### src/rtl/cb_rc_gen_if.sv
// Request/beat bundle between a block requester and cb_rc_gen.
// The master drives requests and stall; the slave (generator) drives beats and status.
interface cb_rc_gen_if #(
    parameter int ROW_LEN = 10
);
    logic               req_valid;
    logic               req_ready;
    logic [ROW_LEN-1:0] req_row;
    logic [ROW_LEN-1:0] req_col;
    logic [ROW_LEN-1:0] req_nrow;
    logic [ROW_LEN-1:0] req_ncol;
    logic               hold;
    logic [ROW_LEN-1:0] CB_row;
    logic [ROW_LEN-1:0] CB_col;
    logic               rc_valid;
    logic               addr_valid;
    logic               addr_last;
    logic               done;
    logic               req_err;

    modport master (
        output req_valid, req_row, req_col, req_nrow, req_ncol, hold,
        input  req_ready, CB_row, CB_col, rc_valid, addr_valid, addr_last, done, req_err
    );

    modport slave (
        input  req_valid, req_row, req_col, req_nrow, req_ncol, hold,
        output req_ready, CB_row, CB_col, rc_valid, addr_valid, addr_last, done, req_err
    );
endinterface

### src/rtl/cb_rc_gen.sv
// Row-major block index generator feeding a fixed-latency address generator.
// Optional CB_SYM_SWAP_EN folds upper-triangular beats onto the lower triangle.
module cb_rc_gen #(
    parameter int ROW_LEN      = 10,
    parameter int MAX_LANDMARK = 500,
    parameter int AGD_LAT      = 5
) (
    input logic        clk,
    input logic        sys_rst,
    cb_rc_gen_if.slave bus
);
    localparam int                DIM        = 2 * MAX_LANDMARK + 3;
    localparam logic [ROW_LEN:0]  DIM_W      = (ROW_LEN + 1)'(DIM);
    localparam int                CW         = $clog2(AGD_LAT + 1);
    localparam logic [CW-1:0]     DRAIN_LAST = CW'(AGD_LAT - 1);

    typedef enum logic [1:0] {StIdle, StRun, StDrain} state_e;

    state_e             state_q, state_d;
    logic [ROW_LEN-1:0] row_q, row_d;
    logic [ROW_LEN-1:0] col_q, col_d;
    logic [ROW_LEN-1:0] col_first_q, col_first_d;
    logic [ROW_LEN-1:0] row_last_q, row_last_d;
    logic [ROW_LEN-1:0] col_last_q, col_last_d;
    logic [CW-1:0]      drain_q, drain_d;
    logic               zero_done_q, zero_done_d;
    logic               err_q, err_d;
    logic [AGD_LAT-1:0] vld_dly_q;
    logic [AGD_LAT-1:0] lst_dly_q;

    logic [ROW_LEN:0]   row_end, col_end;
    logic               range_ok, size_zero, beat, last_beat;
    logic [ROW_LEN-1:0] row_out, col_out;

    always_comb begin
        row_end   = {1'b0, bus.req_row} + {1'b0, bus.req_nrow};
        col_end   = {1'b0, bus.req_col} + {1'b0, bus.req_ncol};
        range_ok  = (row_end <= DIM_W) && (col_end <= DIM_W);
        size_zero = (bus.req_nrow == '0) || (bus.req_ncol == '0);
        beat      = (state_q == StRun) && !bus.hold;
        last_beat = (row_q == row_last_q) && (col_q == col_last_q);
    end

    always_comb begin
        state_d     = state_q;
        row_d       = row_q;
        col_d       = col_q;
        col_first_d = col_first_q;
        row_last_d  = row_last_q;
        col_last_d  = col_last_q;
        drain_d     = drain_q;
        zero_done_d = 1'b0;
        err_d       = 1'b0;
        unique case (state_q)
            StIdle: begin
                if (bus.req_valid) begin
                    if (!range_ok) begin
                        err_d = 1'b1;
                    end else if (size_zero) begin
                        zero_done_d = 1'b1;
                    end else begin
                        state_d     = StRun;
                        row_d       = bus.req_row;
                        col_d       = bus.req_col;
                        col_first_d = bus.req_col;
                        row_last_d  = bus.req_row + bus.req_nrow - ROW_LEN'(1);
                        col_last_d  = bus.req_col + bus.req_ncol - ROW_LEN'(1);
                    end
                end
            end
            StRun: begin
                if (beat) begin
                    if (last_beat) begin
                        state_d = StDrain;
                        drain_d = '0;
                    end else if (col_q == col_last_q) begin
                        col_d = col_first_q;
                        row_d = row_q + ROW_LEN'(1);
                    end else begin
                        col_d = col_q + ROW_LEN'(1);
                    end
                end
            end
            StDrain: begin
                // Wait out the address generator so done lines up with the last address.
                if (drain_q == DRAIN_LAST) begin
                    state_d = StIdle;
                end else begin
                    drain_d = drain_q + CW'(1);
                end
            end
            default: state_d = StIdle;
        endcase
    end

    always_ff @(posedge clk) begin
        if (sys_rst) begin
            state_q     <= StIdle;
            row_q       <= '0;
            col_q       <= '0;
            col_first_q <= '0;
            row_last_q  <= '0;
            col_last_q  <= '0;
            drain_q     <= '0;
            zero_done_q <= 1'b0;
            err_q       <= 1'b0;
            vld_dly_q   <= '0;
            lst_dly_q   <= '0;
        end else begin
            state_q      <= state_d;
            row_q        <= row_d;
            col_q        <= col_d;
            col_first_q  <= col_first_d;
            row_last_q   <= row_last_d;
            col_last_q   <= col_last_d;
            drain_q      <= drain_d;
            zero_done_q  <= zero_done_d;
            err_q        <= err_d;
            vld_dly_q[0] <= beat;
            lst_dly_q[0] <= beat && last_beat;
            for (int i = 1; i < AGD_LAT; i++) begin
                vld_dly_q[i] <= vld_dly_q[i-1];
                lst_dly_q[i] <= lst_dly_q[i-1];
            end
        end
    end

`ifdef CB_SYM_SWAP_EN
    always_comb begin
        row_out = (col_q > row_q) ? col_q : row_q;
        col_out = (col_q > row_q) ? row_q : col_q;
    end
`else
    always_comb begin
        row_out = row_q;
        col_out = col_q;
    end
`endif

    // Outputs are forced quiet while reset is asserted, not just after it.
    assign bus.req_ready  = (state_q == StIdle) && !sys_rst;
    assign bus.rc_valid   = beat && !sys_rst;
    assign bus.CB_row     = sys_rst ? '0 : row_out;
    assign bus.CB_col     = sys_rst ? '0 : col_out;
    assign bus.addr_valid = vld_dly_q[AGD_LAT-1] && !sys_rst;
    assign bus.addr_last  = lst_dly_q[AGD_LAT-1] && !sys_rst;
    assign bus.done       = !sys_rst &&
                            ((vld_dly_q[AGD_LAT-1] && lst_dly_q[AGD_LAT-1]) || zero_done_q);
    assign bus.req_err    = err_q && !sys_rst;
endmodule

### src/flat_wrapper.sv
// flat-port wrapper written by rule: the top's interface ports become plain ports
module cb_rc_gen_flat 
#(
    parameter int ROW_LEN      = 10,
    parameter int MAX_LANDMARK = 500,
    parameter int AGD_LAT      = 5
)
  (clk, sys_rst, bus_req_valid, bus_req_row, bus_req_col, bus_req_nrow, bus_req_ncol, bus_hold, bus_req_ready, bus_CB_row, bus_CB_col, bus_rc_valid, bus_addr_valid, bus_addr_last, bus_done, bus_req_err);
  cb_rc_gen_if #(.ROW_LEN(ROW_LEN)) bus_i ();
  input logic clk;
  input logic sys_rst;
  input wire logic [$bits(bus_i.req_valid)-1:0] bus_req_valid;
  input wire logic [$bits(bus_i.req_row)-1:0] bus_req_row;
  input wire logic [$bits(bus_i.req_col)-1:0] bus_req_col;
  input wire logic [$bits(bus_i.req_nrow)-1:0] bus_req_nrow;
  input wire logic [$bits(bus_i.req_ncol)-1:0] bus_req_ncol;
  input wire logic [$bits(bus_i.hold)-1:0] bus_hold;
  output wire logic [$bits(bus_i.req_ready)-1:0] bus_req_ready;
  output wire logic [$bits(bus_i.CB_row)-1:0] bus_CB_row;
  output wire logic [$bits(bus_i.CB_col)-1:0] bus_CB_col;
  output wire logic [$bits(bus_i.rc_valid)-1:0] bus_rc_valid;
  output wire logic [$bits(bus_i.addr_valid)-1:0] bus_addr_valid;
  output wire logic [$bits(bus_i.addr_last)-1:0] bus_addr_last;
  output wire logic [$bits(bus_i.done)-1:0] bus_done;
  output wire logic [$bits(bus_i.req_err)-1:0] bus_req_err;
  assign bus_i.req_valid = bus_req_valid;
  assign bus_i.req_row = bus_req_row;
  assign bus_i.req_col = bus_req_col;
  assign bus_i.req_nrow = bus_req_nrow;
  assign bus_i.req_ncol = bus_req_ncol;
  assign bus_i.hold = bus_hold;
  assign bus_req_ready = bus_i.req_ready;
  assign bus_CB_row = bus_i.CB_row;
  assign bus_CB_col = bus_i.CB_col;
  assign bus_rc_valid = bus_i.rc_valid;
  assign bus_addr_valid = bus_i.addr_valid;
  assign bus_addr_last = bus_i.addr_last;
  assign bus_done = bus_i.done;
  assign bus_req_err = bus_i.req_err;
  cb_rc_gen #(.ROW_LEN(ROW_LEN), .MAX_LANDMARK(MAX_LANDMARK), .AGD_LAT(AGD_LAT)) u_core (.clk(clk), .sys_rst(sys_rst), .bus(bus_i));
endmodule
### config.mk
export PLATFORM = asap7
export DESIGN_NAME = cb_rc_gen_flat
export DESIGN_NICKNAME = d
export VERILOG_FILES = /design/src/rtl/cb_rc_gen_if.sv /design/src/rtl/cb_rc_gen.sv /design/src/flat_wrapper.sv
export SDC_FILE = /design/constraint.sdc
export NUM_CORES = 1
export LEC_CHECK = 0
export BUFFER_PORTS_ARGS = -buffer_cell BUFx2_ASAP7_75t_R
export CAP_MARGIN = 20
export CORE_MARGIN = 1
export CORE_UTILIZATION = 50
export CORNER = BC
export CTS_BUF_LIST = BUFx4_ASAP7_75t_R
export CTS_CLUSTER_SIZE = 24
export DETAILED_ROUTE_END_ITERATION = 10
export PLACE_DENSITY = 0.82
export RECOVER_POWER = 50
export SLEW_MARGIN = 20
export SYNTH_ARGS = -nofsm -noshare
export SYNTH_HDL_FRONTEND = slang
export SYNTH_SLANG_ARGS = --single-unit
### constraint.sdc
# times in ps, capacitances in fF
create_clock -name clk -period 470 [get_ports clk]
set_input_delay 70.5 -clock clk [delete_from_list [all_inputs] [get_ports clk]]
set_output_delay 70.5 -clock clk [all_outputs]
set_load 5 [all_outputs]
# ---- Word-level counts from Yosys, hierarchy flattened
# Cells that the tools add are included.
dict set report word_totals {
  input_bits 44
  reg_bits 67
}
dict set report op_classes {
  n_reduce_logical 27
  order_cmp 2
  mux 29
  eq_ne 14
  bitwise_logic 4
  n_addsub 9
}
# cell count
set op_table {}
lappend op_table {{two-way mux 10 bit} 14}
lappend op_table {{case mux 10 bit (2 select lines)} 2}
lappend op_table {{adder 10 x 10 -> 11 bit} 2}
lappend op_table {{less-or-equal comparator 11 x 10 -> 1 bit (second input constant)} 2}
lappend op_table {{adder 10 x 1 -> 10 bit (second input constant)} 2}
lappend op_table {{adder 10 bit} 2}
lappend op_table {{equality test 10 bit} 2}
lappend op_table {{logical NOT 10 bit} 2}
lappend op_table {{subtractor 10 x 1 -> 10 bit (second input constant)} 2}
lappend op_table {{two-way mux 2 bit} 6}
lappend op_table {{AND reduction 6 bit} 2}
lappend op_table {{logical AND 1 bit} 11}
lappend op_table {{inequality test 2 bit (second input constant)} 5}
lappend op_table {{two-way mux 3 bit} 3}
lappend op_table {{inequality test 2 x 1 -> 1 bit (second input constant)} 4}
lappend op_table {{AND reduction 4 bit} 2}
lappend op_table {{AND reduction 7 bit} 1}
lappend op_table {{case mux 2 bit (3 select lines)} 1}
lappend op_table {{case mux 3 bit (2 select lines)} 1}
lappend op_table {{inverter 1 bit} 4}
lappend op_table {{nonzero test 2 bit} 2}
lappend op_table {{OR reduction 4 bit} 1}
lappend op_table {{adder 3 x 1 -> 3 bit (second input constant)} 1}
lappend op_table {{equality test 3 bit (second input constant)} 1}
lappend op_table {{other kinds (7)} 10}

# ---- Longest topological paths before layout
# Gate-level depths: netlist of the first run.
dict set report depth {
  depth_word 6
  ltp_mapped 17
  depth_no_buf 16
}

# ---- Worst setup path before layout of the first run
# No wires, ideal clock.
dict set report synth_path {
  path_type {input to register}
  startpoint {input bus_req_col[2]}
  endpoint {register u_core.col_last_q[9]}
  setup_time_ps 10.1
  path_slack_ps 102.3
  n_path_buf 1
  stages 17
  t_arrival_ps 357.6
  cell_sequence {BUFx2 XOR2x2 OA21x2 AO21x1 FAx1 INVx1 FAx1 INVx1 FAx1 INVx1 FAx1 INVx1 FAx1 INVx1 FAx1 XNOR2x2 OA211x2}
}
dict set report synth_between {
  elab_chain_cells 4
  word_cells_on_any_way 6
  classes_between {add/sub (3); order compare (1); reduce/logical (2)}
}
# element line
set synth_lines {}
lappend synth_lines {{start, declared} flat_wrapper.sv:14} ;# input wire logic [$bits(bus_i.req_col)-1:0] bus_req_col;
lappend synth_lines {{adder 10 x 10 -> 11 bit} cb_rc_gen.sv:37} ;# col_end = {1'b0, bus.req_col} + {1'b0, bus.req_ncol};
lappend synth_lines {{less-or-equal comparator 11 x 10 -> 1 bit} cb_rc_gen.sv:38} ;# range_ok = (row_end <= DIM_W) && (col_end <= DIM_W);
lappend synth_lines {{logical AND 1 bit} cb_rc_gen.sv:38}
lappend synth_lines {{AND reduction 4 bit (no line)} --}
lappend synth_lines {{end signal, assigned} cb_rc_gen.sv:115} ;# col_last_q <= col_last_d;
lappend synth_lines {{end, declared} cb_rc_gen.sv:24} ;# logic [ROW_LEN-1:0] col_last_q, col_last_d;
# Several ways; a longest one is shown, not always the timed one.
# A chain may end at the register's enable or synchronous reset.

# ---- Worst setup path after layout of the first run
dict set report layout_path {
  startpoint {register u_core.state_q[0]}
  endpoint {register u_core.row_q[1], in the netlist u_core.row_out[1]}
}
dict set report layout_between {
  elab_chain_cells 4
  word_cells_on_any_way 12
  classes_between {eq/ne (7); mux (1); reduce/logical (4)}
}
# element line
set layout_lines {}
lappend layout_lines {{start, declared} cb_rc_gen.sv:19} ;# state_e state_q, state_d;
lappend layout_lines {{start signal, assigned} cb_rc_gen.sv:98} ;# state_q <= StIdle;
lappend layout_lines {{start signal, assigned} cb_rc_gen.sv:110} ;# state_q <= state_d;
lappend layout_lines {{equality test 2 x 1 -> 1 bit} {cb_rc_gen.sv:40, cb_rc_gen.sv:54}}
lappend layout_lines {{logical AND 1 bit} cb_rc_gen.sv:40} ;# beat = (state_q == StRun) && !bus.hold;
lappend layout_lines {{inequality test 2 x 1 -> 1 bit (no line)} --}
lappend layout_lines {{AND reduction 7 bit (no line)} --}
lappend layout_lines {{end signal, assigned} cb_rc_gen.sv:111} ;# row_q <= row_d;
lappend layout_lines {{end, declared} cb_rc_gen.sv:20} ;# logic [ROW_LEN-1:0] row_q, row_d;
# Several ways; a longest one is shown, not always the timed one.

==> results.sh, run 1 <==
export IMPL_syn_nets=686
export IMPL_syn_cell_area_um2=79.3
export IMPL_async_flop_share_pct=0
export IMPL_netlist_instances=631
export IMPL_ys_types=39
export IMPL_finalCriticalPeriod_ps=362
export IMPL_cts_path_max_buffers=2
export IMPL_cts_buffers=9
export IMPL_wl_um=1520
export IMPL_hpwl_um=1190
export IMPL_wire_per_inst_um=1.96
export IMPL_synth_seq_area_share_pct=24.6
export IMPL_drive_above_1_share_pct=41.8
export IMPL_postCtsSetupBuffers=0
export IMPL_cts_tree="built"
export IMPL_setup_viol=0
export IMPL_clkLatencyLatePin_ps=48
export IMPL_clk_pin_slew_ps=17
export IMPL_routed_via_density=7.50
export IMPL_start_util_pct=50.9
export IMPL_setup_tns_ps=0
export IMPL_initialDrtViolationCount=273
export IMPL_rows=46
export IMPL_grt_pass1_wl_um=2460
export IMPL_ir_drop_mv=1.81
export IMPL_slew_headroom_pct=46.2
export IMPL_port_buffers=69
export IMPL_nNetsFinal=732
export IMPL_p_int_mw=0.439
export IMPL_yosysTopAreaCell="DFFHQNx1"
export IMPL_gp_congestion=0.556
export IMPL_layout_commonest_cell="BUFx2"
export IMPL_p_comb_share_pct=40.8
export IMPL_skew_ps=3.78
export IMPL_status="finished, final reports clean"
export IMPL_num_vias=5803
export IMPL_timing_fmax_mhz=2760
export IMPL_area_growth_pct=8.06
export IMPL_power_density_nw_per_um2=7930
export IMPL_drv_slew=0
export IMPL_synth_top_area_share_pct=24.6
export IMPL_criticalPathCategory="register to register"
export IMPL_first_pass_iters=5
export IMPL_p_leak_nw=53.9
export IMPL_avgSynthCellArea_um2=0.126
export IMPL_gr_total_overflow=0
export IMPL_max_slew_worst_pin_slew_ps=172
export IMPL_synth_main_ff_cell="DFFHQNx1"
export IMPL_worst_endpoint_required_ps=515
export IMPL_placed_area_um2=84.2
export IMPL_diodes=0
export IMPL_track_usage_pct=8.77
export IMPL_critical_path_endpoint_type="register"
export IMPL_pwr_share_clk_pct=20.4
export IMPL_grt_max_degree=51
export IMPL_yosys_warnings=1
export IMPL_synth_seq_cells=67
export IMPL_power_switching_mw=0.240
export IMPL_period_share_pct=77.1
export IMPL_die_area_um2=213
export IMPL_clockRootBuffer="BUFx4"
export IMPL_min_delay_path_class="register to register"
export IMPL_die_w_um=14.6
export IMPL_seqPwrFrac_pct=38.8
export IMPL_die_h_um=14.6
export IMPL_finalInstanceArea_um2=85.7
export IMPL_power_mw=0.679
export IMPL_ant_nets=0
export IMPL_drcViolationCount=0
export IMPL_hold_buffers=0
export IMPL_setup_worst_path_start_class="register"
export IMPL_ys_top_cells_by_area="DFFHQNx1 25%, OA211x2 7.7%, NOR2x1 7.2%, XOR2x2 7.1%, XNOR2x2 5.3%"
export IMPL_cts_resized=0
export IMPL_arrival_ps=408
export IMPL_switching_share_pct=35.3
export IMPL_core_area_um2=156
export IMPL_ios=70
export IMPL_maxCapViolCount=0
export IMPL_rsz0062_at_grt="no"
export IMPL_grt_pass1_vias=5293
export IMPL_cts_max_level=3
export IMPL_worstPathMaxFanout=24
export IMPL_fillCellCount=814
export IMPL_final_cell_mix="72 x BUFx2, 67 x DFFHQNx1, 65 x NOR2x1"
export IMPL_final_hold_viol_count=0
export IMPL_clock_sinks=67
## logic make-up (layout without fill, tap and decap cells)
kind of cell    Yosys count  in the layout  share of synthesized area, %
simple gates            216            216                          24.7
xor+xnor                 62             62                          12.6
compound gates          176            176                          27.1
flops                    67             67                          24.6
fa+ha+maj                18             18                          3.99
buf+inv                  92            143                          7.06
## synthesized netlist by cell type (14+ instances only)
master	number
AND2x2	33
AO21x1	36
AO221x1	19
BUFx2	32
DFFHQNx1	67
INVx1	50
NAND2x1	44
NOR2x1	65
OA211x2	52
OA21x2	15
OR3x1	27
OR4x1	14
XNOR2x2	26
XOR2x2	35
## metrics by stage
stage                     setup slack (ps)  instances  hold WS [ps]  utilization, %
final                                  108        774          32.1            55.1
after global placement                86.4        758          33.1            54.1
after detailed placement              79.9        758          33.1            54.1
after global routing                  96.7        774          33.0            55.1
after floorplan                        102        631          32.8               -
after CTS                              128        774          32.7            55.1
## final cells by class
cell class              count  area, um^2  share of cell area (%)
multi-input cells         472        54.1                    63.2
flip-flops and latches     67        19.5                    22.8
repair buffers             75        5.51                    6.43
well taps                  92        2.68                    3.13
inverters                  52        2.33                    2.72
clock buffers               9       0.919                    1.07
clock inverters             7       0.539                   0.630
## worst max-delay path, stage by stage (launching register included)
cell      delay [ps]
DFFHQNx1          50
INVx1             40
NAND2x1            9
BUFx2             38
OR4x1             34
OR5x1             36
NOR2x1            12
AO21x1            57
INVx1             44
AO32x1            29
## power by group through the flow
stage	registers [mW]	clock network [mW]	logic (mW)
after global placement	0.271	0	0.273
after global routing	0.265	0.146	0.288
final	0.264	0.138	0.277
after detailed placement	0.272	0	0.276
after floorplan	0.268	0	0.247
after CTS	0.264	0.140	0.276
## routing by layer
metal	GRT usage, %	part of all wire, %	vias to the layer above	routed length (um)
M1	-	-	2287	-
M2	21.1	39	3097	593
M3	16.5	46	371	700
M4	2.43	11	48	169
M5	2.79	3.7	0	56
M6	0	0	0	0
M7	0	0	-	0
## sequential cells by signal (all words and copies together), names as in the netlist
name and cells:
u_core.state_q 2, u_core.vld_dly_q 5, u_core.zero_done_q 1, u_core.drain_q 3, u_core.row_out 10, u_core.col_out 10
u_core.col_first_q 10, u_core.err_q 1, u_core.lst_dly_q 5, u_core.row_last_q 10, u_core.col_last_q 10
## path summary, 6_finish.rpt
check                             end  cells past startpoint  slack, ps                 from
setup / recovery    u_core.row_out[1]                      9        108    u_core.state_q[0]
hold / removal    u_core.lst_dly_q[4]                      1         32  u_core.lst_dly_q[3]
setup reg to reg    u_core.row_out[1]                      9        108    u_core.state_q[0]
hold reg to reg   u_core.lst_dly_q[4]                      1         32  u_core.lst_dly_q[3]
No activity file was read; power rests on OpenSTA's default activity.
==> run 2, diff against run 1 <==
==> constraint.sdc (replaced) <==
# times in ps, capacitances in fF
create_clock -name clk -period 353 [get_ports clk]
set_input_delay 52.95 -clock clk [delete_from_list [all_inputs] [get_ports clk]]
set_output_delay 52.95 -clock clk [all_outputs]
set_load 5 [all_outputs]
==> run 2 against run 1 <==
Compared with the run above:
- power increased by 35%
- register-to-register slack got worse by 59 ps
- global-route usage up 0.27 points
- sequential share of layout area is 0.57 points lower
- final area grew 2.6%
- sequential cell count did not move
- cell count increased by 3.2%
- hold slack got worse by 13 ps
- first-iteration DRC count increased by 29%
- combinational power up 38%
- count of clock-buffer cells in the layout up 1
- critical path type is now input port to register
- largest power group unchanged
- highest routed layer unchanged
==> results.sh, run 2 (same netlist as run 1, synthesis figures left out) <==
export IMPL_rows=46
export IMPL_wire_per_inst_um=1.95
export IMPL_port_buffers=69
export IMPL_setup_worst_path_start_class="input port"
export IMPL_ios=70
export IMPL_gp_congestion=0.581
export IMPL_setup_tns_ps=0
export IMPL_p_leak_nw=55.8
export IMPL_drive_above_1_share_pct=43.8
export IMPL_cts_resized=0
export IMPL_finalCriticalPeriod_ps=306
export IMPL_ant_nets=0
export IMPL_grt_max_degree=50
export IMPL_clockRootBuffer="BUFx4"
export IMPL_criticalPathCategory="input port to register"
export IMPL_reg2reg_slack_ps=49
export IMPL_start_util_pct=50.9
export IMPL_setup_viol=0
export IMPL_drv_slew=0
export IMPL_drcViolationCount=0
export IMPL_ff2ff_path_depth=8
export IMPL_critical_path_endpoint_type="register"
export IMPL_cts_path_max_buffers=2
export IMPL_hold_buffers=0
export IMPL_cts_max_level=3
export IMPL_die_w_um=14.6
export IMPL_core_area_um2=156
export IMPL_routed_via_density=7.29
export IMPL_track_usage_pct=9.04
export IMPL_worst_endpoint_required_ps=391
export IMPL_power_mw=0.915
export IMPL_finish_utilization_pct=56.5
export IMPL_area_growth_pct=10.8
export IMPL_clkLatencyLatePin_ps=48
export IMPL_timing_fmax_mhz=3270
export IMPL_min_delay_path_class="input port to register"
export IMPL_postCtsSetupBuffers=0
export IMPL_max_slew_worst_pin_slew_ps=95.5
export IMPL_nNetsFinal=757
export IMPL_rsz0062_at_grt="no"
export IMPL_r2r_start="u_core.state_q[0]"
export IMPL_r2r_end="u_core.row_out[1]"
export IMPL_power_density_nw_per_um2=10400
export IMPL_clk_pin_slew_ps=16
export IMPL_first_pass_iters=4
export IMPL_hold_ws_ps=18.6
export IMPL_endpoint="u_core.row_last_q[6]"
export IMPL_fin_cells=799
export IMPL_num_vias=5822
export IMPL_grt_pass1_wl_um=2530
export IMPL_final_hold_viol_count=0
export IMPL_worstPathMaxFanout=21
export IMPL_final_cell_mix="74 x BUFx2, 67 x DFFHQNx1, 65 x NOR2x1"
export IMPL_wl_um=1560
export IMPL_die_area_um2=213
export IMPL_period_share_pct=86.7
export IMPL_grt_pass1_vias=5408
export IMPL_cts_buffers=9
export IMPL_arrival_ps=344
export IMPL_dp_cells=783
export IMPL_slew_headroom_pct=70.2
export IMPL_layout_commonest_cell="BUFx2"
export IMPL_ir_drop_mv=2.56
export IMPL_skew_ps=4.29
export IMPL_maxCapViolCount=0
export IMPL_hpwl_um=1250
export IMPL_gr_total_overflow=0
export IMPL_clock_sinks=67
export IMPL_initialDrtViolationCount=351
export IMPL_diodes=0
export IMPL_die_h_um=14.6
export IMPL_cts_tree="built"
export IMPL_crit_start="bus_req_row[1]"
export IMPL_min_path_cells=2
export IMPL_status="finished, final reports clean"
==> run 2: cell count changes in the layout (fill, tap and decap cells not counted) <==
cell    change
BUFx2       +2
BUFx6f      +1
INVx2       +1
INVx3       -1
BUFx3      +22
BUFx4       +1
INVx5       -1
==> run 2: worst min-delay path by stage <==
stage                                   start                   to  slack, ps
after floorplan           u_core.lst_dly_q[0]  u_core.lst_dly_q[1]         33
final                           bus_req_valid         u_core.err_q         19
after CTS                       bus_req_valid         u_core.err_q         18
after global placement    u_core.lst_dly_q[1]  u_core.lst_dly_q[2]         33
after global routing            bus_req_valid         u_core.err_q         16
after detailed placement  u_core.lst_dly_q[1]  u_core.lst_dly_q[2]         33
==> run 2: area by class of cell <==
class	instances	area, um^2
Fill cell	771	67.7
Multi-Input combinational cell	472	54.1
Sequential cell	67	19.5
Timing Repair Buffer	100	7.73
Tap cell	92	2.68
Inverter	52	2.33
Clock buffer	10	1.02
Clock inverter	6	0.423
==> run 2: report_power, final <==
| part | total [mW] | internal, mW | switching (mW) |
|---|---|---|---|
| logic | 0.381 | 0.201 | 0.180 |
| registers | 0.351 | 0.323 | 0.0285 |
| clock network | 0.182 | 0.0749 | 0.107 |
| total | 0.915 | 0.599 | 0.316 |
==> run 2: critical path, stage by stage <==
cell	delay [ps]
BUFx2	14
BUFx2	16
NOR2x1	10
INVx1	13
BUFx2	20
AND4x1	26
OA211x2	27
NOR3x1	12
OA21x2	20
AO31x2	18
OR4x1	32
BUFx2	39
NAND2x1	15
OA211x2	21
==> run 2: per-stage QoR <==
step	area (um^2)	setup slack [ps]
floorplan	79.3	2.88
global placement	86.5	0.900
detailed placement	86.5	-0.420
CTS	88.0	54.6
global route	87.9	39.2
finish	87.9	47.0
==> run 2: metal layers <==
| metal | GRT usage [%] | wire, um |
|---|---|---|
| M2 | 21.4 | 604 |
| M3 | 17.2 | 730 |
| M4 | 2.88 | 172 |
| M5 | 2.63 | 48 |
| M6 | 0 | 0 |
| M7 | 0 | 0 |
==> run 3, diff against run 2 <==
--- a/config.mk
+++ b/config.mk
@@ -13,6 +13,7 @@
 export CTS_BUF_LIST = BUFx4_ASAP7_75t_R
 export CTS_CLUSTER_SIZE = 24
 export DETAILED_ROUTE_END_ITERATION = 10
+export GPL_TIMING_DRIVEN = 0
 export PLACE_DENSITY = 0.82
 export RECOVER_POWER = 50
 export SLEW_MARGIN = 20
==> run 3 against run 2 <==
Compared with the run above:
- register-to-register slack improved by 22 ps
- critical endpoint is now u_core.row_last_q[9]
- utilization fell by 0.21 points
- die area did not move
- first-iteration DRC count fell by 36%
- global-route usage rose by 0.50 points
- sequential share of layout area rose by 0.081 points
- combinational power barely moved
- largest power group unchanged
- highest routed layer unchanged
==> results.sh, run 3 (same netlist as run 1, synthesis figures left out) <==
export IMPL_status="finished, final reports clean"
export IMPL_fin_cells=799
export IMPL_clk_pin_slew_ps=16
export IMPL_cts_path_max_buffers=2
export IMPL_drive_above_1_share_pct=43.8
export IMPL_timing_fmax_mhz=3170
export IMPL_rows=46
export IMPL_reg2reg_slack_ps=70
export IMPL_grt_pass1_vias=5575
export IMPL_clock_sinks=67
export IMPL_p_leak_nw=55.6
export IMPL_cts_resized=0
export IMPL_dp_slack_ps=-17.9
export IMPL_num_vias=6049
export IMPL_initialDrtViolationCount=226
export IMPL_critical_path_endpoint_type="register"
export IMPL_final_hold_viol_count=0
export IMPL_fin_ws_ps=38.0
export IMPL_crit_buf_inv=3
export IMPL_die_w_um=14.6
export IMPL_max_slew_worst_pin_slew_ps=67.6
export IMPL_r2r_start="u_core.col_out[0]"
export IMPL_ant_nets=0
export IMPL_crit_chain="BUFx2 > XNOR2x2 > AND2x2 > FAx1 > FAx1 > INVx1 > FAx1 > INVx1 > MAJx2 > FAx1 > OA21x2 > OA21x2 > OA22x2 > XNOR2x2 > OA211x2"
export IMPL_fillCellCount=818
export IMPL_arrival_ps=360
export IMPL_ios=70
export IMPL_cts_buffers=9
export IMPL_min_delay_path_class="input port to register"
export IMPL_die_area_um2=213
export IMPL_setup_viol=0
export IMPL_dp_cells=783
export IMPL_port_buffers=60
export IMPL_rsz0062_at_grt="no"
export IMPL_start_util_pct=50.9
export IMPL_period_share_pct=89.2
export IMPL_finish_utilization_pct=56.3
export IMPL_diodes=0
export IMPL_drv_slew=0
export IMPL_track_usage_pct=9.54
export IMPL_maxCapViolCount=0
export IMPL_wire_per_inst_um=2.09
export IMPL_gr_total_overflow=0
export IMPL_first_pass_iters=4
export IMPL_nNetsFinal=757
export IMPL_worst_endpoint_required_ps=398
export IMPL_placed_area_um2=86.3
export IMPL_hold_buffers=0
export IMPL_cp_slowest_cell="FAx1"
export IMPL_final_cell_mix="96 x BUFx2, 67 x DFFHQNx1, 65 x NOR2x1"
export IMPL_die_h_um=14.6
export IMPL_skew_ps=3.09
export IMPL_core_area_um2=156
export IMPL_crit_start="bus_req_nrow[1]"
export IMPL_grt_max_degree=13
export IMPL_layout_commonest_cell="BUFx2"
export IMPL_slew_headroom_pct=78.9
export IMPL_gp_congestion=0.556
export IMPL_critPathMaxStageDelay_ps=37
export IMPL_clkLatencyLatePin_ps=47
export IMPL_cts_tree="built"
export IMPL_criticalPathCategory="input port to register"
export IMPL_setup_worst_path_start_class="input port"
export IMPL_finalInstanceArea_um2=87.5
export IMPL_ir_drop_mv=3.01
export IMPL_finalCriticalPeriod_ps=315
export IMPL_hpwl_um=1370
export IMPL_cp_top_family="adder cells"
export IMPL_worstPathMaxFanout=5
export IMPL_wl_um=1670
export IMPL_power_density_nw_per_um2=10500
export IMPL_grt_pass1_wl_um=2650
export IMPL_crit_top_cell="FAx1"
export IMPL_hp_start="bus_req_valid"
export IMPL_cts_max_level=3
export IMPL_postCtsSetupBuffers=0
export IMPL_area_growth_pct=10.4
export IMPL_routed_via_density=7.57
export IMPL_drcViolationCount=0
export IMPL_clockRootBuffer="BUFx4"
==> run 3: cell count changes in the layout (fill, tap and decap cells not counted), sizes merged <==
cell  delta
INV      +1
BUF      -1
==> run 3: final timing paths <==
path                                to  cells after the start
setup / recovery  u_core.row_last_q[9]                     15
hold / removal            u_core.err_q                      2
setup reg to reg     u_core.col_out[9]                      9
hold reg to reg    u_core.lst_dly_q[2]                      1
==> run 3: metrics by stage <==
step | power (mW) | setup TNS (ps) | hold WS (ps)
floorplan | 0.686 | 0 | 32.8
global placement | 0.739 | -24.9 | 33.1
detailed placement | 0.744 | -28.8 | 33.4
CTS | 0.917 | 0 | 17.8
global route | 0.940 | 0 | 17.6
finish | 0.915 | 0 | 19.1
==> run 3: area by class of cell <==
cell class / count / area (um^2) / area share (%)
timing repair buffer: 60 / 4.37 / 5.00
clock buffer: 9 / 0.919 / 1.05
buffer: 40 / 3.03 / 3.46
multi-input combinational: 472 / 54.1 / 61.8
sequential: 67 / 19.5 / 22.3
inverter: 52 / 2.33 / 2.66
tap: 92 / 2.68 / 3.06
clock inverter: 7 / 0.525 / 0.600
==> run 3: worst register-to-register path, stage delays in order, from the launching register on <==
cell	delay, ps
DFFHQNx1	55
OR3x1	37
OR3x1	32
OR3x1	32
OR3x1	29
XNOR2x2	21
AO21x1	14
OR2x2	16
AO221x1	19
OA211x2	25
==> run 3: where the power goes <==
part / switching (mW) / internal, mW / leakage [nW]
Sequential: 0.0283 / 0.323 / 11.0
Clock: 0.111 / 0.0707 / 1.04
Combinational: 0.185 / 0.198 / 43.6
Total: 0.324 / 0.591 / 55.6
==> run 3: layer usage <==
metal	wire [um]	vias to the layer above	global-route usage, %
M3	814	394	19.5
M6	0	0	0
M7	0	-	0
M1	-	2339	-
M4	171	61	2.04
M2	630	3255	22.0
M5	50	0	2.65
